Note: the PDK is modified. The flow below ran on IHP SG13G2 with a modified .lib file, in which the cells' delays, pin capacitances and power were randomly rescaled. The results are therefore not those of the original IHP SG13G2. The other PDK files (.lef, .gds, wire RC) are unchanged.

[src/rtl/mem_arbiter_if.sv]
// Bundle of the fetch-side, data-side and memory-side handshake signals of mem_arbiter.
// master: the arbiter itself; slave: the core stages plus the memory.
interface mem_arbiter_if #(
   parameter int AW = 32,
   parameter int DW = 32
);
   logic          if_req;
   logic [AW-1:0] if_addr;
   logic [DW-1:0] if_rdata;
   logic          if_ready;

   logic          dm_req;
   logic          dm_we;
   logic [AW-1:0] dm_addr;
   logic [DW-1:0] dm_wdata;
   logic [DW-1:0] dm_rdata;
   logic          dm_ready;

   logic          mem_req;
   logic          mem_we;
   logic [AW-1:0] mem_addr;
   logic [DW-1:0] mem_wdata;
   logic [DW-1:0] mem_rdata;
   logic          mem_ack;

   logic          busy;

   modport master (
      input  if_req, if_addr, dm_req, dm_we, dm_addr, dm_wdata, mem_rdata, mem_ack,
      output if_rdata, if_ready, dm_rdata, dm_ready,
      output mem_req, mem_we, mem_addr, mem_wdata, busy
   );

   modport slave (
      output if_req, if_addr, dm_req, dm_we, dm_addr, dm_wdata, mem_rdata, mem_ack,
      input  if_rdata, if_ready, dm_rdata, dm_ready,
      input  mem_req, mem_we, mem_addr, mem_wdata, busy
   );
endinterface

[src/rtl/mem_arbiter.sv]
// Single-port memory arbiter for the MIPS fetch and memory stages; one access per 3+ cycles.
// Data side wins by default; define MEM_ARB_RR_EN for round-robin between the two sides.
module mem_arbiter #(
   parameter int AW = 32,
   parameter int DW = 32
) (
   input logic          clk,
   input logic          reset,
   mem_arbiter_if.master bus
);

   localparam logic [1:0] IDLE   = 2'd0;
   localparam logic [1:0] IF_ACC = 2'd1;
   localparam logic [1:0] DM_ACC = 2'd2;
   localparam logic [1:0] DONE   = 2'd3;

   logic [1:0]    state;
   logic [1:0]    stateNext;
   logic [AW-1:0] holdAddr;
   logic          holdWe;
   logic [DW-1:0] holdWdata;
   logic          servingDm;
   logic [DW-1:0] ifRdata;
   logic [DW-1:0] dmRdata;
   logic          grantDm;
   logic          grantIf;
   logic          inAccess;

`ifdef MEM_ARB_RR_EN
   logic lastGrantDm;

   // Contested grants go to whichever side did not win last time.
   always_comb begin
      grantDm = bus.dm_req && (!bus.if_req || !lastGrantDm);
      grantIf = bus.if_req && !grantDm;
   end

   always_ff @(posedge clk or negedge reset) begin
      if (!reset) begin
         lastGrantDm <= 1'b0;
      end else if (state == IDLE && (grantDm || grantIf)) begin
         lastGrantDm <= grantDm;
      end
   end
`else
   always_comb begin
      grantDm = bus.dm_req;
      grantIf = bus.if_req && !bus.dm_req;
   end
`endif

   always_comb begin
      stateNext = state;
      case (state)
         IDLE: begin
            if (grantDm) begin
               stateNext = DM_ACC;
            end else if (grantIf) begin
               stateNext = IF_ACC;
            end
         end
         IF_ACC, DM_ACC: begin
            if (bus.mem_ack) begin
               stateNext = DONE;
            end
         end
         DONE:    stateNext = IDLE;
         default: stateNext = IDLE;
      endcase
   end

   always_ff @(posedge clk or negedge reset) begin
      if (!reset) begin
         state     <= IDLE;
         holdAddr  <= '0;
         holdWe    <= 1'b0;
         holdWdata <= '0;
         servingDm <= 1'b0;
         ifRdata   <= '0;
         dmRdata   <= '0;
      end else begin
         state <= stateNext;
         // Requester inputs are only looked at here; the access runs off the holding copies.
         if (state == IDLE && (grantDm || grantIf)) begin
            servingDm <= grantDm;
            holdAddr  <= grantDm ? bus.dm_addr : bus.if_addr;
            holdWe    <= grantDm && bus.dm_we;
            holdWdata <= grantDm ? bus.dm_wdata : '0;
         end
         if (state == IF_ACC && bus.mem_ack) begin
            ifRdata <= bus.mem_rdata;
         end
         if (state == DM_ACC && bus.mem_ack && !holdWe) begin
            dmRdata <= bus.mem_rdata;
         end
      end
   end

   assign inAccess      = (state == IF_ACC) || (state == DM_ACC);
   assign bus.mem_req   = inAccess;
   assign bus.mem_we    = inAccess && holdWe;
   assign bus.mem_addr  = holdAddr;
   assign bus.mem_wdata = holdWdata;
   assign bus.busy      = (state != IDLE);
   assign bus.if_ready  = (state == DONE) && !servingDm;
   assign bus.dm_ready  = (state == DONE) && servingDm;
   assign bus.if_rdata  = ifRdata;
   assign bus.dm_rdata  = dmRdata;

   assert property (@(posedge clk) disable iff (!reset) !(bus.if_ready && bus.dm_ready));
   assert property (@(posedge clk) disable iff (!reset) (state == DONE) |=> (state == IDLE));

endmodule

[src/flat_wrapper.sv]
// flat-port wrapper written by rule: the top's interface ports become plain ports
module mem_arbiter_flat 
#(
   parameter int AW = 32,
   parameter int DW = 32
)
  (clk, reset, bus_if_req, bus_if_addr, bus_dm_req, bus_dm_we, bus_dm_addr, bus_dm_wdata, bus_mem_rdata, bus_mem_ack, bus_if_rdata, bus_if_ready, bus_dm_rdata, bus_dm_ready, bus_mem_req, bus_mem_we, bus_mem_addr, bus_mem_wdata, bus_busy);
  mem_arbiter_if #(.AW(AW), .DW(DW)) bus_i ();
  input logic clk;
  input logic reset;
  input wire logic [$bits(bus_i.if_req)-1:0] bus_if_req;
  input wire logic [$bits(bus_i.if_addr)-1:0] bus_if_addr;
  input wire logic [$bits(bus_i.dm_req)-1:0] bus_dm_req;
  input wire logic [$bits(bus_i.dm_we)-1:0] bus_dm_we;
  input wire logic [$bits(bus_i.dm_addr)-1:0] bus_dm_addr;
  input wire logic [$bits(bus_i.dm_wdata)-1:0] bus_dm_wdata;
  input wire logic [$bits(bus_i.mem_rdata)-1:0] bus_mem_rdata;
  input wire logic [$bits(bus_i.mem_ack)-1:0] bus_mem_ack;
  output wire logic [$bits(bus_i.if_rdata)-1:0] bus_if_rdata;
  output wire logic [$bits(bus_i.if_ready)-1:0] bus_if_ready;
  output wire logic [$bits(bus_i.dm_rdata)-1:0] bus_dm_rdata;
  output wire logic [$bits(bus_i.dm_ready)-1:0] bus_dm_ready;
  output wire logic [$bits(bus_i.mem_req)-1:0] bus_mem_req;
  output wire logic [$bits(bus_i.mem_we)-1:0] bus_mem_we;
  output wire logic [$bits(bus_i.mem_addr)-1:0] bus_mem_addr;
  output wire logic [$bits(bus_i.mem_wdata)-1:0] bus_mem_wdata;
  output wire logic [$bits(bus_i.busy)-1:0] bus_busy;
  assign bus_i.if_req = bus_if_req;
  assign bus_i.if_addr = bus_if_addr;
  assign bus_i.dm_req = bus_dm_req;
  assign bus_i.dm_we = bus_dm_we;
  assign bus_i.dm_addr = bus_dm_addr;
  assign bus_i.dm_wdata = bus_dm_wdata;
  assign bus_i.mem_rdata = bus_mem_rdata;
  assign bus_i.mem_ack = bus_mem_ack;
  assign bus_if_rdata = bus_i.if_rdata;
  assign bus_if_ready = bus_i.if_ready;
  assign bus_dm_rdata = bus_i.dm_rdata;
  assign bus_dm_ready = bus_i.dm_ready;
  assign bus_mem_req = bus_i.mem_req;
  assign bus_mem_we = bus_i.mem_we;
  assign bus_mem_addr = bus_i.mem_addr;
  assign bus_mem_wdata = bus_i.mem_wdata;
  assign bus_busy = bus_i.busy;
  mem_arbiter #(.AW(AW), .DW(DW)) u_core (.clk(clk), .reset(reset), .bus(bus_i));
endmodule
[config.mk]
export PLATFORM = ihp-sg13g2
export DESIGN_NAME = mem_arbiter_flat
export DESIGN_NICKNAME = d
export VERILOG_FILES = /design/src/rtl/mem_arbiter_if.sv /design/src/rtl/mem_arbiter.sv /design/src/flat_wrapper.sv
export SDC_FILE = /design/constraint.sdc
export NUM_CORES = 1
export LEC_CHECK = 0
export CAP_MARGIN = 10
export CORE_UTILIZATION = 40
export CTS_CLUSTER_DIAMETER = 50
export DETAILED_ROUTE_END_ITERATION = 7
export DONT_BUFFER_PORTS = 1
export GPL_TIMING_DRIVEN = 0
export LIB_FILES = /design/modified/sg13g2_stdcell_typ_1p20V_25C.lib
export PLACE_DENSITY = 0.68
export RECOVER_POWER = 100
export SLEW_MARGIN = 25
export SYNTH_ARGS = -nofsm -noshare
export SYNTH_HDL_FRONTEND = slang
export SYNTH_SLANG_ARGS = --single-unit
[constraint.sdc]
create_clock -name clk -period 1.7 [get_ports clk]
set_input_delay 0.17 -clock clk [delete_from_list [all_inputs] [get_ports clk]]
set_output_delay 0.17 -clock clk [all_outputs]
set_load 0.02 [all_outputs]
[ihp-sg13g2_excerpts/config.mk]
# From ihp-sg13g2/config.mk (excerpt)
# The design's config.mk overrides what is set with ?=.
export DONT_USE_CELLS += \
sg13g2_lgcp_1 \
sg13g2_sighold \
sg13g2_slgcp_1 \
sg13g2_dfrbp_2
export IO_PLACER_V ?= Metal2
export IO_PLACER_H ?= Metal3
export MIN_ROUTING_LAYER    ?= Metal2
export MAX_ROUTING_LAYER    ?= Metal5
[ihp-sg13g2_excerpts/tech.lef]
# From ihp-sg13g2/lef/sg13g2_tech.lef (excerpt)
LAYER Metal2
  TYPE ROUTING ;
  DIRECTION VERTICAL ;
  PITCH 0.48 ;
  WIDTH 0.20 ;
END Metal2
LAYER Metal3
  TYPE ROUTING ;
  DIRECTION HORIZONTAL ;
  PITCH 0.42 ;
  WIDTH 0.20 ;
END Metal3
LAYER Metal4
  TYPE ROUTING ;
  DIRECTION VERTICAL ;
  PITCH 0.48 ;
  WIDTH 0.20 ;
END Metal4
LAYER Metal5
  TYPE ROUTING ;
  DIRECTION HORIZONTAL ;
  PITCH 0.42 ;
  WIDTH 0.20 ;
END Metal5
# From ihp-sg13g2/lef/sg13g2_stdcell.lef (excerpt)
SITE CoreSite
  CLASS CORE ;
  SIZE 0.48 BY 3.78 ;
END CoreSite
[ihp-sg13g2_excerpts/setRC.tcl]
# From ihp-sg13g2/setRC.tcl (excerpt)
# kohm/um and pF/um, for estimates until the routed wires are extracted.
set_layer_rc -layer Metal2 -resistance 2.53519E-03 -capacitance 1.69121E-04
set_layer_rc -layer Metal3 -resistance 1.54329E-03 -capacitance 1.82832E-04
set_layer_rc -layer Metal4 -resistance 6.31424E-04 -capacitance 1.66454E-04
set_layer_rc -layer Metal5 -resistance 6.84051E-04 -capacitance 8.57431E-05
set_wire_rc -signal -resistance 2.07259E-03 -capacitance 1.73072E-04
set_wire_rc -clock -resistance 2.48603E-03 -capacitance 1.44812E-04
[ihp-sg13g2_excerpts/modified/cells.lib]
/* modified .lib (not the original values) */
/* Excerpt of the modified library that the flow read. It holds, for a selection of cell families,
   the type with the most total area after synthesis of the first run. It also covers part of the
   worst setup path after layout of the first run. Some of that path's arcs have their delay table,
   with only the index points near the path's slews and loads. Where several tables fit an arc's
   edges, the slowest sets its delay; tables that set no delay on this path are left out. The other
   tables are samples, cut to their first index points. Other cells, attributes and tables are
   omitted. */
/* /design/modified/sg13g2_stdcell_typ_1p20V_25C.lib (modified) */
library (sg13g2_stdcell_typ_1p20V_25C) {
  delay_model : table_lookup;
  capacitive_load_unit (1,pf);
  leakage_power_unit : "1pW";
  time_unit : "1ns";
  voltage_unit : "1V";
  input_threshold_pct_fall : 50;
  input_threshold_pct_rise : 50;
  nom_voltage : 1.2;
  output_threshold_pct_fall : 50;
  output_threshold_pct_rise : 50;
  slew_lower_threshold_pct_fall : 20;
  slew_lower_threshold_pct_rise : 20;
  slew_upper_threshold_pct_fall : 80;
  slew_upper_threshold_pct_rise : 80;
  power_lut_template (POWER_7x7ds1) {
    variable_1 : input_transition_time;
    variable_2 : total_output_net_capacitance;
  }
  lu_table_template (TIMING_DELAY_7x7ds1) {
    variable_1 : input_net_transition;
    variable_2 : total_output_net_capacitance;
  }
  power_lut_template (passive_POWER_7x1ds1) {
    variable_1 : input_transition_time;
  }
  cell (sg13g2_a22oi_1) {
    area : 10.8486;
    cell_leakage_power : 106.926;
    pin (Y) {
      direction : "output";
      function : "!((A1*A2)+(B1*B2))";
      timing () {
        related_pin : "A1";
        timing_sense : negative_unate;
        timing_type : combinational;
        cell_rise (TIMING_DELAY_7x7ds1) {
          index_1 ("0.0186, 0.0966");
          index_2 ("0.001, 0.0234, 0.039");
          values ( \
            "0.0578606, 0.198539, 0.295043", \
            "0.08777, 0.234176, 0.331079" \
          );
        }
      }
    }
    pin (A1) {
      direction : "input";
      capacitance : 0.0036933;
    }
    pin (A2) {
      direction : "input";
      capacitance : 0.00368387;
    }
    pin (B1) {
      direction : "input";
      capacitance : 0.00361507;
    }
    pin (B2) {
      direction : "input";
      capacitance : 0.00358831;
    }
  }
  cell (sg13g2_and2_1) {
    area : 9.072;
    cell_leakage_power : 96.327;
    pin (X) {
      direction : "output";
      function : "(A*B)";
      timing () {
        related_pin : "A";
        timing_sense : positive_unate;
        timing_type : combinational;
        cell_rise (TIMING_DELAY_7x7ds1) {
          index_1 ("0.0186, 0.0966, 0.174");
          index_2 ("0.001, 0.0234");
          values ( \
            "0.079557, 0.162098", \
            "0.118185, 0.201894", \
            "0.143533, 0.228234" \
          );
        }
      }
    }
    pin (A) {
      direction : "input";
      capacitance : 0.00289852;
    }
    pin (B) {
      direction : "input";
      capacitance : 0.00289118;
    }
  }
  cell (sg13g2_buf_16) {
    area : 45.36;
    cell_leakage_power : 678.841;
    pin (X) {
      direction : "output";
      function : "A";
    }
    pin (A) {
      direction : "input";
      capacitance : 0.0235289;
    }
  }
  cell (sg13g2_buf_4) {
    area : 14.5152;
    pin (X) {
      direction : "output";
      function : "A";
      timing () {
        related_pin : "A";
        timing_sense : positive_unate;
        timing_type : combinational;
        cell_rise (TIMING_DELAY_7x7ds1) {
          index_1 ("0.0186, 0.0966");
          index_2 ("0.001, 0.0936");
          values ( \
            "0.0623592, 0.128895", \
            "0.0990546, 0.166632" \
          );
        }
      }
    }
    pin (A) {
      direction : "input";
      capacitance : 0.00510897;
    }
  }
  cell (sg13g2_buf_8) {
    area : 23.5872;
    pin (X) {
      direction : "output";
      function : "A";
      timing () {
        related_pin : "A";
        timing_sense : positive_unate;
        timing_type : combinational;
        cell_rise (TIMING_DELAY_7x7ds1) {
          index_1 ("0.0186, 0.0966");
          index_2 ("0.001, 0.1872");
          values ( \
            "0.049166, 0.113266", \
            "0.0824371, 0.147572" \
          );
        }
      }
    }
    pin (A) {
      direction : "input";
      capacitance : 0.0118208;
    }
  }
  cell (sg13g2_dfrbpq_1) {
    area : 48.9888;
    cell_leakage_power : 265.468;
    pin (Q) {
      direction : "output";
      function : "IQ";
      timing () {
        related_pin : "CLK";
        timing_sense : non_unate;
        timing_type : rising_edge;
        cell_fall (TIMING_DELAY_7x7ds1) {
          index_1 ("0.0186, 0.0966, 0.174");
          index_2 ("0.0234, 0.039, 0.0648");
          values ( \
            "0.140109, 0.1633, 0.201576", \
            "0.165392, 0.188674, 0.22693", \
            "0.182312, 0.205569, 0.243812" \
          );
        }
      }
    }
    pin (CLK) {
      direction : "input";
      capacitance : 0.00293586;
      internal_power () {
        rise_power (passive_POWER_7x1ds1) {
          index_1 ("0.0186, 0.0966, 0.174");
          values ( \
            "0.0121515, 0.0117266, 0.0117556" \
          );
        }
      }
    }
    pin (D) {
      direction : "input";
      capacitance : 0.0015048;
    }
    pin (RESET_B) {
      direction : "input";
      capacitance : 0.00539186;
    }
    ff (IQ,IQN) {
      clear : "RESET_B'";
      clocked_on : "CLK";
      next_state : "D";
    }
  }
  cell (sg13g2_inv_1) {
    area : 5.4432;
    cell_leakage_power : 41.5821;
    pin (Y) {
      direction : "output";
      function : "!(A)";
      timing () {
        related_pin : "A";
        timing_sense : negative_unate;
        timing_type : combinational;
        cell_rise (TIMING_DELAY_7x7ds1) {
          index_1 ("0.0186, 0.0966, 0.174");
          index_2 ("0.001, 0.0234, 0.039");
          values ( \
            "0.0168631, 0.0696155, 0.105072", \
            "0.0326634, 0.104451, 0.14132", \
            "0.0405566, 0.132045, 0.173214" \
          );
        }
      }
    }
    pin (A) {
      direction : "input";
      capacitance : 0.00421515;
    }
  }
  cell (sg13g2_mux2_1) {
    area : 18.144;
    cell_leakage_power : 204.461;
    pin (X) {
      direction : "output";
      function : "(!S*A0)+(S*A1)";
      timing () {
        related_pin : "S";
        timing_sense : negative_unate;
        timing_type : combinational;
        when : "(A0 * !A1)";
        cell_fall (TIMING_DELAY_7x7ds1) {
          index_1 ("0.174, 0.3294");
          index_2 ("0.001, 0.0234");
          values ( \
            "0.220323, 0.295434", \
            "0.255111, 0.33033" \
          );
        }
      }
      internal_power () {
        related_pin : "S";
        rise_power (POWER_7x7ds1) {
          index_1 ("0.0186, 0.0966, 0.174");
          index_2 ("0.001, 0.0234, 0.039");
          values ( \
            "0.0106198, 0.0110651, 0.0110973", \
            "0.010513, 0.0109357, 0.011004", \
            "0.0104764, 0.0108163, 0.0108884" \
          );
        }
      }
    }
    pin (A0) {
      direction : "input";
      capacitance : 0.00408741;
    }
    pin (A1) {
      direction : "input";
      capacitance : 0.00424038;
    }
    pin (S) {
      direction : "input";
      capacitance : 0.00742396;
    }
  }
  cell (sg13g2_nand3_1) {
    area : 9.072;
    cell_leakage_power : 40.105;
    pin (Y) {
      direction : "output";
      function : "!(A*B*C)";
      timing () {
        related_pin : "A";
        timing_sense : negative_unate;
        timing_type : combinational;
        cell_rise (TIMING_DELAY_7x7ds1) {
          index_1 ("0.0186, 0.0966, 0.174");
          index_2 ("0.001, 0.0234");
          values ( \
            "0.0266433, 0.0929627", \
            "0.051266, 0.137663", \
            "0.0634842, 0.173184" \
          );
        }
      }
    }
    pin (A) {
      direction : "input";
      capacitance : 0.00287977;
    }
    pin (B) {
      direction : "input";
      capacitance : 0.00300949;
    }
    pin (C) {
      direction : "input";
      capacitance : 0.00297917;
    }
  }
  cell (sg13g2_nor2_1) {
    area : 7.2576;
    cell_leakage_power : 54.7295;
    pin (Y) {
      direction : "output";
      function : "!(A+B)";
    }
    pin (A) {
      direction : "input";
      capacitance : 0.00310149;
    }
    pin (B) {
      direction : "input";
      capacitance : 0.00297744;
    }
  }
  cell (sg13g2_nor2_2) {
    area : 10.8864;
    pin (Y) {
      direction : "output";
      function : "!(A+B)";
      timing () {
        related_pin : "A";
        timing_sense : negative_unate;
        timing_type : combinational;
        cell_rise (TIMING_DELAY_7x7ds1) {
          index_1 ("0.0186, 0.0966");
          index_2 ("0.001, 0.0234");
          values ( \
            "0.0488493, 0.131692", \
            "0.0777828, 0.169754" \
          );
        }
      }
    }
    pin (A) {
      direction : "input";
      capacitance : 0.00591939;
    }
    pin (B) {
      direction : "input";
      capacitance : 0.00571641;
    }
  }
  cell (sg13g2_nor2b_2) {
    area : 12.7008;
    pin (Y) {
      direction : "output";
      function : "!(A+!B_N)";
      timing () {
        related_pin : "B_N";
        timing_sense : positive_unate;
        timing_type : combinational;
        cell_rise (TIMING_DELAY_7x7ds1) {
          index_1 ("0.0966, 0.174, 0.3294");
          index_2 ("0.001, 0.0468, 0.078");
          values ( \
            "0.144564, 0.312637, 0.42434", \
            "0.175869, 0.344926, 0.456585", \
            "0.221831, 0.39287, 0.504577" \
          );
        }
      }
    }
    pin (A) {
      direction : "input";
      capacitance : 0.00578508;
    }
    pin (B_N) {
      direction : "input";
      capacitance : 0.00273408;
    }
  }
  cell (sg13g2_o21ai_1) {
    area : 9.072;
    cell_leakage_power : 77.2504;
    pin (Y) {
      direction : "output";
      function : "!((A1+A2)*B1)";
      timing () {
        related_pin : "A1";
        timing_sense : negative_unate;
        timing_type : combinational;
        cell_rise (TIMING_DELAY_7x7ds1) {
          index_1 ("0.0186, 0.0966, 0.174");
          index_2 ("0.001, 0.0234");
          values ( \
            "0.0661731, 0.221391", \
            "0.0943948, 0.253472", \
            "0.112745, 0.280927" \
          );
        }
      }
      internal_power () {
        related_pin : "B1";
        rise_power (POWER_7x7ds1) {
          index_1 ("0.0186, 0.0966, 0.174");
          index_2 ("0.001, 0.0234");
          values ( \
            "0.00260647, 0.00339688", \
            "0.00237043, 0.00303362", \
            "0.00259863, 0.00281099" \
          );
        }
      }
    }
    pin (A1) {
      direction : "input";
      capacitance : 0.00330412;
    }
    pin (A2) {
      direction : "input";
      capacitance : 0.00327379;
    }
    pin (B1) {
      direction : "input";
      capacitance : 0.00314544;
    }
  }
  cell (sg13g2_xor2_1) {
    area : 14.5152;
    cell_leakage_power : 99.8012;
    pin (X) {
      direction : "output";
      function : "(A^B)";
      timing () {
        related_pin : "A";
        timing_sense : non_unate;
        timing_type : combinational;
        cell_rise (TIMING_DELAY_7x7ds1) {
          index_1 ("0.0186, 0.0966");
          index_2 ("0.001, 0.0234, 0.039");
          values ( \
            "0.0734077, 0.238334, 0.351291", \
            "0.109175, 0.279709, 0.393034" \
          );
        }
      }
    }
    pin (A) {
      direction : "input";
      capacitance : 0.00689432;
    }
    pin (B) {
      direction : "input";
      capacitance : 0.00616273;
    }
  }
}
Results with the modified .lib:
== Cells and area after synthesis of the first run, for the excerpt's cell types ==
Instances and area
  dfrbpq_1: count 132, total area 6466.5 µm²
  mux2_1: count 128, total area 2322.4 µm²
  o21ai_1: count 35, total area 317.5 µm²
  nand3_1: count 33, total area 299.4 µm²
  inv_1: count 36, total area 196.0 µm²
  buf_16: count 2, total area 90.7 µm²
  buf_8: count 3, total area 70.8 µm²
  buf_4: count 4, total area 58.1 µm²
  nor2_1: count 4, total area 29.0 µm²
  xor2_1: count 1, total area 14.5 µm²
  nor2b_2: count 1, total area 12.7 µm²
  nor2_2: count 1, total area 10.9 µm²
  a22oi_1: count 1, total area 10.8 µm²
  and2_1: count 1, total area 9.1 µm²
  other types (6): count 25, total area 205.0 µm²
  total: count 407, total area 10113.4 µm²

== Slew, load and delay along the final worst setup path of the first run ==
Loads are pin plus wire capacitance. Wire resistance can move a delay away from a plain table lookup.
Start of the path
  path kind: flip-flop to flip-flop
  launch clock arrival: 0.3629 ns
Arc by arc
  dfrbpq_1: arc CLK -> Q, edge in and out rise -> fall, input wire delay 0.0000 ns, input transition 0.0232 ns, load 0.0335 pF, arc delay 0.1564 ns, output arrival 0.5193 ns
  nor2_2: arc A -> Y, edge in and out fall -> rise, input wire delay 0.0004 ns, input transition 0.0724 ns, load 0.0130 pF, arc delay 0.1164 ns, output arrival 0.6361 ns
  buf_8: arc A -> X, edge in and out rise -> rise, input wire delay 0.0001 ns, input transition 0.0936 ns, load 0.0162 pF, arc delay 0.0864 ns, output arrival 0.7227 ns
  buf_2: arc A -> X, edge in and out rise -> rise, input wire delay 0.0002 ns, input transition 0.0220 ns, load 0.0534 pF, arc delay 0.1197 ns, output arrival 0.8426 ns
  nor2b_2: arc B_N -> Y, edge in and out rise -> rise, input wire delay 0.0022 ns, input transition 0.1012 ns, load 0.0088 pF, arc delay 0.1750 ns, output arrival 1.0197 ns
  buf_4: arc A -> X, edge in and out rise -> rise, input wire delay 0.0001 ns, input transition 0.0713 ns, load 0.0339 pF, arc delay 0.1108 ns, output arrival 1.1307 ns
  buf_1: arc A -> X, edge in and out rise -> rise, input wire delay 0.0004 ns, input transition 0.0442 ns, load 0.0250 pF, arc delay 0.1150 ns, output arrival 1.2460 ns
  buf_1: arc A -> X, edge in and out rise -> rise, input wire delay 0.0001 ns, input transition 0.0951 ns, load 0.0755 pF, arc delay 0.2578 ns, output arrival 1.5038 ns
  mux2_1: arc S -> X, edge in and out rise -> fall, input wire delay 0.0015 ns, input transition 0.2736 ns, load 0.0052 pF, arc delay 0.2568 ns, output arrival 1.7622 ns
End of the path
  arrival time: 1.7623 ns
  required time: 1.9779 ns
  path slack: 0.2156 ns

Results with the modified .lib:
==> flow_metrics.py, run 1 <==
metrics = {
    "finish": {
        "synthToLayoutAreaGrowth_pct": 27.6,
        "drive_above_1_share_pct": 10.6,
        "finalNonFillerCells": 555,
        "diodes": 0,
        "final_nets": 687,
        "fin_area_um2": 12900,
    },
    "timing": {
        "drv_fanout": 4,
        "rsz0062_at_grt": "false",
        "finalCritPeriodShare_pct": 87.3,
        "worst_pin_slew_ns": 1.06,
        "report.final.slew_viol_count": 0,
        "setup_violations": 0,
        "hold_violations": 0,
        "period_needed_ns": 1.48,
        "fmax_mhz": 674,
        "relSlewSlack_pct": 57.9,
        "skew_ns": 0.00767,
        "fin_ws_ns": 0.216,
    },
    "worst_setup_path": {
        "critPathArrivalTime_ns": 1.76,
        "r2r.worst_path.cells": 8,
        "r2r-start": "u_core.state[1]",
        "worst-path-buf-inv": 5,
        "worstPathRequired_ns": 1.98,
        "startpoint_type": "flop",
        "path_delay_family": "buffers and inverters",
        "crit_slowest_cell": "buf_1",
        "cp.depth": 8,
        "cp-end-kind": "flop",
        "regToRegSetupSlack_ns": 0.22,
        "slowest_delay_ns": 0.26,
        "r2r-end": "u_core.bus.mem_addr[9]",
        "path_class": "flop to flop",
        "cp_max_fo": 8,
        "cpMostUsedCell": "buf_1",
        "path_cells": "nor2_2 > buf_8 > buf_2 > nor2b_2 > buf_4 > buf_1 > buf_1 > mux2_1",
    },
    "clock_network": {
        "clock_latency_ns": 0.36,
        "cts.path.max_buffers": 3,
        "cts.clk_slew.worst_paths_ns": 0.02,
        "cts.sinks": 132,
        "cts_tree": "built",
        "htree_levels": 5,
        "cts_buffers": 49,
        "cts_root_buffer": "buf_8",
    },
    "route": {
        "metal2_length_mm": 12.2,
        "metal3WireLength_mm": 11.5,
        "drc_errors": 0,
        "ant_nets": 0,
        "num_vias": 3721,
        "drt-total-wl_mm": 24.3,
        "avgViaCountPerCell": 6.70,
        "first_iter_violations": 186,
        "wl_per_cell_um": 43.8,
        "firstDrtPassIters": 4,
        "wl_metal4_um": 513,
    },
    "status": {
        "status": "complete, but fails checks",
        "violations": "max-fanout violations",
    },
    "power_and_ir_drop": {
        "cellPowerDensity_nw_per_um2": 1180,
        "leakage_nw": 663,
        "ir_worst_vdd_uv": 10500,
    },
    "floorplan": {
        "die_height_um": 194,
        "die-area_um2": 37600,
        "nWellTaps": 0,
        "rows": 41,
        "io_pins": 267,
        "die_w_um": 194,
        "initial_core_util_pct": 41.2,
        "coreArea_um2": 24500,
    },
    "logic_synthesis": {
        "synth_fp_nets": 541,
        "synthFlopType": "dfrbpq_1",
        "seq_area_frac_synth_pct": 63.9,
        "yosysTopAreaCell": "dfrbpq_1",
        "synthTopCellsByArea": "dfrbpq_1 64%, mux2_1 23%, o21ai_1 3.1%",
        "synth_cells": 407,
        "yosysTopAreaCellShare_pct": 63.9,
        "yosysWarningCount": 1,
        "synth.avg_cell_area_um2": 24.8,
        "ys_ff_latch": 132,
        "syn_area_um2": 10100,
        "yosysUniqueCellTypes": 20,
    },
    "job": {
        "cap_violations": 0,
    },
    "placed_design": {
        "place_area_um2": 10300,
        "port_buffers": 0,
        "place_ws_ns": -0.0115,
        "gp_congestion": 0.620,
        "dpl.hpwl_mm": 16.9,
        "dpl.cell_count": 429,
    },
    "grt": {
        "antenna_found_initial": 0,
        "grt_pass1_vias": 3970,
        "grt_first_pass_wirelength_mm": 34.0,
        "grt_max_degree": 133,
        "grt_overflow": 0,
        "grt_usage_pct": 8.33,
    },
    "hold_path": {
        "hold_path_end": "u_core.bus.mem_addr[11]",
        "whs_path_depth": 2,
        "hp-start": "bus_dm_addr[11]",
        "hold_class": "input port to flop",
    },
}
==> cells in the mapped netlist (all sizes together) (3+ instances only) <==
cell	count
mux2	128
nand3	33
nand2	3
nor2	5
o21ai	35
inv	36
buf	28
dfrbpq	132
==> how the worst max path moves through the flow <==
stage	from	endpoint	slack, ns
detailed placement	u_core.state[1]	u_core.bus.mem_wdata[13]	-0.01
finish	u_core.state[1]	u_core.bus.mem_addr[9]	0.22
CTS	u_core.state[1]	u_core.bus.mem_wdata[17]	0.09
floorplan	u_core.state[1]	u_core.bus.mem_addr[25]	0.74
global placement	u_core.state[1]	u_core.bus.mem_addr[26]	0.62
global route	u_core.state[1]	u_core.bus.mem_addr[9]	0.08
==> metrics by stage <==
stage               hold WS [ns]  setup TNS, ns  total power, mW  util (%)
detailed placement         0.243        -0.0598             11.0      41.8
CTS                      -0.0943              0             15.3      52.6
global route              0.0245              0             15.7      52.6
floorplan                  0.216              0             10.2         -
finish                    0.0434              0             15.2      52.6
global placement           0.227              0             10.8      41.2
==> per-layer routing <==
metal,part of all wire [%],vias up,GRT usage (%)
Metal5,0.099,-,0
Metal4,2.1,8,0.107
Metal3,47,100,13.9
Metal2,50,1802,19.9
Metal1,-,1811,-
==> state kept, by name, summed over array words and instances, names as in the netlist <==
| register | count |
|---|---|
| u_core.state | 2 |
| u_core.bus.mem_wdata | 32 |
| u_core.servingDm | 1 |
| u_core.bus.dm_rdata | 32 |
| u_core.holdWe | 1 |
| u_core.bus.if_rdata | 32 |
| u_core.bus.mem_addr | 32 |
==> cells by family (layout without fill, tap and decap cells) <==
family / Yosys count / after routing / synth area share [%]
buffers and inverters: 64 / 212 / 5.60
XOR/XNOR: 1 / 1 / 0.144
AO/OA/AOI/OAI: 36 / 36 / 3.25
multiplexers: 128 / 128 / 23.0
AND/OR/NAND/NOR: 46 / 46 / 4.11
flip-flops: 132 / 132 / 63.9
==> repair_timing <==
| item | 4_1_cts | 5_1_grt |
|---|---|---|
| endpoints found under the setup margin | 24 | 18 |
| gates resized for setup | 1 | 1 |
| hold buffers | 67 | 4 |
| endpoints found under the hold margin | 180 | 29 |
| setup buffers | 0 | 0 |
==> cell usage in the layout, fill, tap and decap left out, drive strengths merged <==
cell,synthesis,final
nand3,33,33
nand4,1,1
inv,36,36
a22oi,1,1
nand3b,1,1
mux2,128,128
and2,1,1
buf,28,107
nand2,3,3
o21ai,35,35
nor2,5,5
nand2b,1,1
dlygate4sd3,0,69
dfrbpq,132,132
xor2,1,1
nor2b,1,1
==> power breakdown <==
group          internal, mW  switching (mW)
Clock                  2.79            1.34
Combinational          1.48           0.950
Sequential             6.93            1.69
==> cell type report <==
type	count	area, um^2
inverters	36	196
flip-flops and latches	132	6470
plain buffers	28	274
fillers	1210	11600
multi-input cells	211	3080
repair buffers	95	1360
clock buffers	53	1530
Power figures use the tool's default switching activity.
==> run 2, diff against run 1 <==
--- a/config.mk
+++ b/config.mk
@@ -8,2 +8,3 @@
 export CAP_MARGIN = 10
+export CORE_MARGIN = 20
 export CORE_UTILIZATION = 40
@@ -14,3 +15,3 @@
 export LIB_FILES = /design/modified/sg13g2_stdcell_typ_1p20V_25C.lib
-export PLACE_DENSITY = 0.68
+export PLACE_DENSITY = 0.67
 export RECOVER_POWER = 100
==> constraint.sdc (replaced) <==
create_clock -name clk -period 1.7 [get_ports clk]
set_input_delay 0.085 -clock clk [delete_from_list [all_inputs] [get_ports clk]]
set_output_delay 0.085 -clock clk [all_outputs]
set_load 0.02 [all_outputs]
Results with the modified .lib:
==> flow_metrics.py, run 2 (synthesis results as in run 1) <==
metrics = {
    "grt": {
        "grt_max_degree": 133,
        "grt_overflow": 0,
        "grt_pass1_vias": 4085,
        "antenna_found_initial": 0,
        "grt_usage_pct": 8.26,
        "grt_first_pass_wirelength_mm": 35.5,
    },
    "route": {
        "drc_errors": 0,
        "drt-total-wl_mm": 26.1,
        "first_iter_violations": 176,
        "firstDrtPassIters": 4,
        "ant_nets": 0,
        "wl_per_cell_um": 42.4,
        "avgViaCountPerCell": 6.36,
        "num_vias": 3917,
    },
    "finish": {
        "utilization_pct": 56.7,
        "drive_above_1_share_pct": 9.90,
        "register_area_um2": 6470,
        "mostFrequentLayoutCell": "dfrbpq_1",
        "final_cell_mix": "132 x dfrbpq_1, 130 x dlygate4sd3_1, 128 x mux2_1, 48 x buf_1, 36 x inv_1",
        "multi_input_area_um2": 3080,
        "diodes": 0,
        "nFillCells": 1142,
        "synthToLayoutAreaGrowth_pct": 37.7,
        "final_nets": 748,
    },
    "placed_design": {
        "dpl.hpwl_mm": 17.5,
        "port_buffers": 0,
        "gp_congestion": 0.642,
    },
    "clock_network": {
        "cts_buffers": 49,
        "cts.sinks": 132,
        "post-cts-setup-buffers": 0,
        "cts.clk_slew.worst_paths_ns": 0.02,
        "htree_levels": 5,
        "clock_latency_ns": 0.36,
        "cts.path.max_buffers": 3,
        "cts_root_buffer": "buf_8",
        "cts_tree": "built",
    },
    "worst_setup_path": {
        "path_class": "flop to flop",
        "worstPathRequired_ns": 1.97,
        "cp-end-kind": "flop",
        "critPathArrivalTime_ns": 1.85,
        "worstSetupStartpoint": "u_core.state[1]",
        "cp_max_fo": 8,
        "startpoint_type": "flop",
        "r2r-start": "u_core.state[1]",
    },
    "power_and_ir_drop": {
        "ir_worst_vdd_uv": 8970,
        "cellPowerDensity_nw_per_um2": 1100,
        "leakage_nw": 620,
    },
    "timing": {
        "fin_setup_tns_ns": 0,
        "worst_pin_slew_ns": 0.893,
        "drv_fanout": 3,
        "relSlewSlack_pct": 64.4,
        "skew_ns": 0.00725,
        "rsz0062_at_grt": "false",
        "hold_violations": 0,
        "fmax_mhz": 634,
        "period_needed_ns": 1.58,
        "setup_violations": 0,
        "finalCritPeriodShare_pct": 92.8,
        "report.final.slew_viol_count": 0,
    },
    "job": {
        "cap_violations": 0,
    },
    "hold_path": {
        "hp-start": "bus_dm_addr[7]",
        "hold_class": "input port to flop",
    },
    "status": {
        "status": "complete, but fails checks",
        "violations": "max-fanout violations",
    },
    "floorplan": {
        "die_height_um": 199,
        "initial_core_util_pct": 41.2,
        "coreArea_um2": 24500,
        "die-area_um2": 39600,
        "rows": 41,
        "io_pins": 267,
        "nWellTaps": 0,
        "die_w_um": 199,
    },
}
## run 2: through the flow
| step | instance area (um^2) | total power [mW] | hold slack (ns) | setup slack, ns | instances |
|---|---|---|---|---|---|
| finish | 13900 | 15.4 | 0.0123 | 0.123 | 616 |
| global route | 13900 | 15.9 | 0.00689 | 0.0167 | 616 |
| CTS | 13500 | 15.3 | -0.168 | 0.112 | 582 |
| detailed placement | 10300 | 11.0 | 0.181 | -0.0140 | 428 |
| global placement | 10100 | 10.8 | 0.179 | 0.640 | 407 |
| floorplan | 10100 | 10.2 | 0.150 | 0.739 | 407 |
## run 2: layout make-up
type                    instances  area share [%]
repair buffers                156            16.7
inverters                      36            1.41
clock buffers                  53            11.0
flip-flops and latches        132            46.4
plain buffers                  28            2.36
multi-input cells             211            22.1
## run 2: power breakdown
part | internal [mW] | switching (mW)
clock | 2.79 | 1.33
combinational | 1.61 | 0.977
sequential | 6.93 | 1.73
## run 2: layer usage
layer | up-vias | wire length, um | track usage [%]
Metal5 | - | 0 | 0
Metal4 | 0 | 814 | 0.215
Metal3 | 92 | 12300 | 13.8
Metal2 | 1899 | 12900 | 19.6
Metal1 | 1926 | - | -
## run 2: worst max-delay path: stages (launching register included)
cell and delay [ns]:
dfrbpq_1 0.16, nor2_2 0.12, buf_8 0.09, buf_1 0.17, nor2b_2 0.21, buf_4 0.12, buf_1 0.12, buf_1 0.26
mux2_1 0.25
## run 2: what timing repair did
item	4_1_cts	5_1_grt
endpoints found under the setup margin	10	0
hold buffers	101	31
resized for setup	1	0
endpoints found under the hold margin	262	76
## run 2: worst paths after layout
path / slack, ns / cells past startpoint / to
min reg2reg: 0.23 / 2 / u_core.servingDm
min: 0.01 / 2 / u_core.bus.mem_addr[7]
max: 0.12 / 8 / u_core.bus.mem_addr[23]
min in group asynchronous: 0.91 / 2 / u_core.bus.mem_wdata[16]
max in group asynchronous: 0.28 / 3 / u_core.bus.mem_addr[3]
max reg2reg: 0.12 / 8 / u_core.bus.mem_addr[23]
==> run 3, diff against run 2 <==
- CELL_PAD_IN_SITES_DETAIL_PLACEMENT: not set -> 0
- CELL_PAD_IN_SITES_GLOBAL_PLACEMENT: not set -> 1
- PLACE_DENSITY: 0.67 -> 0.78
Results with the modified .lib:
==> flow_metrics.py, run 3 (synthesis results as in run 1) <==
metrics = {
    "power_and_ir_drop": {
        "leakage_nw": 620,
        "total_power_mw": 15.3,
        "seqPwrFrac_pct": 56.6,
        "cellPowerDensity_nw_per_um2": 1100,
        "ir_worst_vdd_uv": 10600,
        "p_comb_share_pct": 16.5,
        "power.internal_mw": 11.3,
        "netSwitchingFraction_pct": 26.3,
        "p_sw_mw": 4.03,
        "pwr-share-clk_pct": 27.0,
    },
    "placed_design": {
        "gp_congestion": 0.636,
        "port_buffers": 0,
        "place_area_um2": 10300,
        "dpl.hpwl_mm": 17.6,
        "dpl.cell_count": 429,
    },
    "route": {
        "drt-total-wl_mm": 26.1,
        "ant_nets": 0,
        "avgViaCountPerCell": 6.35,
        "drc_errors": 0,
        "wl_per_cell_um": 42.2,
        "num_vias": 3933,
        "first_iter_violations": 182,
        "firstDrtPassIters": 4,
    },
    "grt": {
        "grt_usage_pct": 8.25,
        "antenna_found_initial": 0,
        "metal4_usage_pct": 0,
        "grt_overflow": 0,
        "use_metal2_pct": 20.1,
        "grt_pass1_vias": 4045,
        "grt_first_pass_wirelength_mm": 35.3,
        "grt_use_metal3_pct": 13.6,
        "grt.busiest_layer": "Metal2",
        "grt_max_degree": 133,
    },
    "timing": {
        "fin_setup_tns_ns": 0,
        "hold_violations": 0,
        "period_needed_ns": 1.54,
        "rsz0062_at_grt": "false",
        "worst_pin_slew_ns": 1.04,
        "setup_violations": 0,
        "skew_ns": 0.00623,
        "relSlewSlack_pct": 58.6,
        "report.final.slew_viol_count": 0,
        "drv_fanout": 3,
        "finalCritPeriodShare_pct": 90.8,
        "fmax_mhz": 648,
    },
    "finish": {
        "synthToLayoutAreaGrowth_pct": 38.0,
        "final_nets": 751,
        "fin_area_um2": 14000,
        "final_cell_mix": "133 x dlygate4sd3_1, 132 x dfrbpq_1, 128 x mux2_1, 49 x buf_1, 36 x inv_1",
        "nFillCells": 1137,
        "diodes": 0,
        "finalNonFillerCells": 619,
        "drive_above_1_share_pct": 9.69,
        "mostFrequentLayoutCell": "dlygate4sd3_1",
    },
    "hold_path": {
        "hold_class": "input port to flop",
    },
    "clock_network": {
        "cts_tree": "built",
        "clock_latency_ns": 0.37,
        "cts.clk_slew.worst_paths_ns": 0.02,
        "cts.sinks": 132,
        "htree_levels": 5,
        "cts_root_buffer": "buf_8",
        "cts.path.max_buffers": 3,
        "cts_buffers": 49,
        "post-cts-setup-buffers": 0,
    },
    "worst_setup_path": {
        "cp_max_fo": 80,
        "startpoint_type": "input port",
        "worstPathRequired_ns": 1.97,
        "cp-end-kind": "async pin",
        "critPathArrivalTime_ns": 1.81,
        "path_class": "input port to async pin",
    },
    "floorplan": {
        "coreArea_um2": 24500,
        "rows": 41,
        "initial_core_util_pct": 41.2,
        "die_height_um": 199,
        "die-area_um2": 39600,
        "nWellTaps": 0,
        "io_pins": 267,
        "die_w_um": 199,
    },
    "job": {
        "cap_violations": 0,
    },
    "status": {
        "status": "complete, but fails checks",
        "violations": "max-fanout violations",
    },
}
==> run 3: changes by cell type in the layout (fill, tap and decap cells not counted) <==
cell	before	now
dlygate4sd3_1	130	133
buf_1	48	49
buf_2	3	4
buf_4	3	2
buf_8	35	34
==> run 3: power groups by stage <==
| stage | Clock, mW | Combinational (mW) | Sequential (mW) |
|---|---|---|---|
| after detailed placement | 0 | 2.32 | 8.69 |
| after global routing | 4.33 | 2.71 | 8.81 |
| after global placement | 0 | 2.16 | 8.68 |
| after floorplan | 0 | 1.95 | 8.24 |
| final | 4.13 | 2.52 | 8.66 |
| after CTS | 4.16 | 2.48 | 8.69 |
==> run 3: critical path, cell delays in order <==
cell and delay [ns]:
dlygate4sd3_1 0.31, buf_2 0.74, buf_16 0.29, dlygate4sd3_1 0.39
==> run 3: cell type report <==
class	instances	area, um^2	share of cell area, %
flip-flops and latches	132	6470	46.3
plain buffers	28	274	1.96
multi-input cells	211	3080	22.1
clock buffers	53	1530	11.0
repair buffers	159	2400	17.2
inverters	36	196	1.40
==> run 3: stage by stage <==
stage | utilization, % | setup WS (ns) | hold slack (ns)
final | 56.8 | 0.156 | 0.0259
after CTS | 54.8 | 0.0921 | -0.175
after global routing | 56.8 | 0.0816 | 0.0488
after detailed placement | 41.8 | -0.0455 | 0.181
after global placement | 41.2 | 0.615 | 0.178
after floorplan | - | 0.739 | 0.150
==> run 3: layer usage <==
layer / wire (um) / share of wire, % / vias to the layer above
Metal5: 0 / 0 / -
Metal3: 12200 / 47 / 67
Metal1: - / - / 1937
Metal4: 320 / 1.2 / 0
Metal2: 13500 / 52 / 1929
==> run 3: final timing paths <==
path / slack (ns) / endpoint / from / cells past startpoint
max in group clk: 0.21 / u_core.bus.mem_addr[27] / u_core.state[1] / 9
setup / recovery: 0.16 / u_core.bus.mem_wdata[4] / reset / 4
min in group asynchronous: 1.02 / u_core.bus.mem_wdata[22] / reset / 2
hold reg to reg: 0.24 / u_core.holdWe / u_core.holdWe / 2
hold / removal: 0.03 / u_core.holdWe / bus_dm_req / 4
setup reg to reg: 0.21 / u_core.bus.mem_addr[27] / u_core.state[1] / 9
==> run 3: repair_timing <==
item,CTS,global route
setup endpoints to repair,24,2
gates resized for setup,1,1
hold endpoints to repair,262,68
hold buffers,101,34
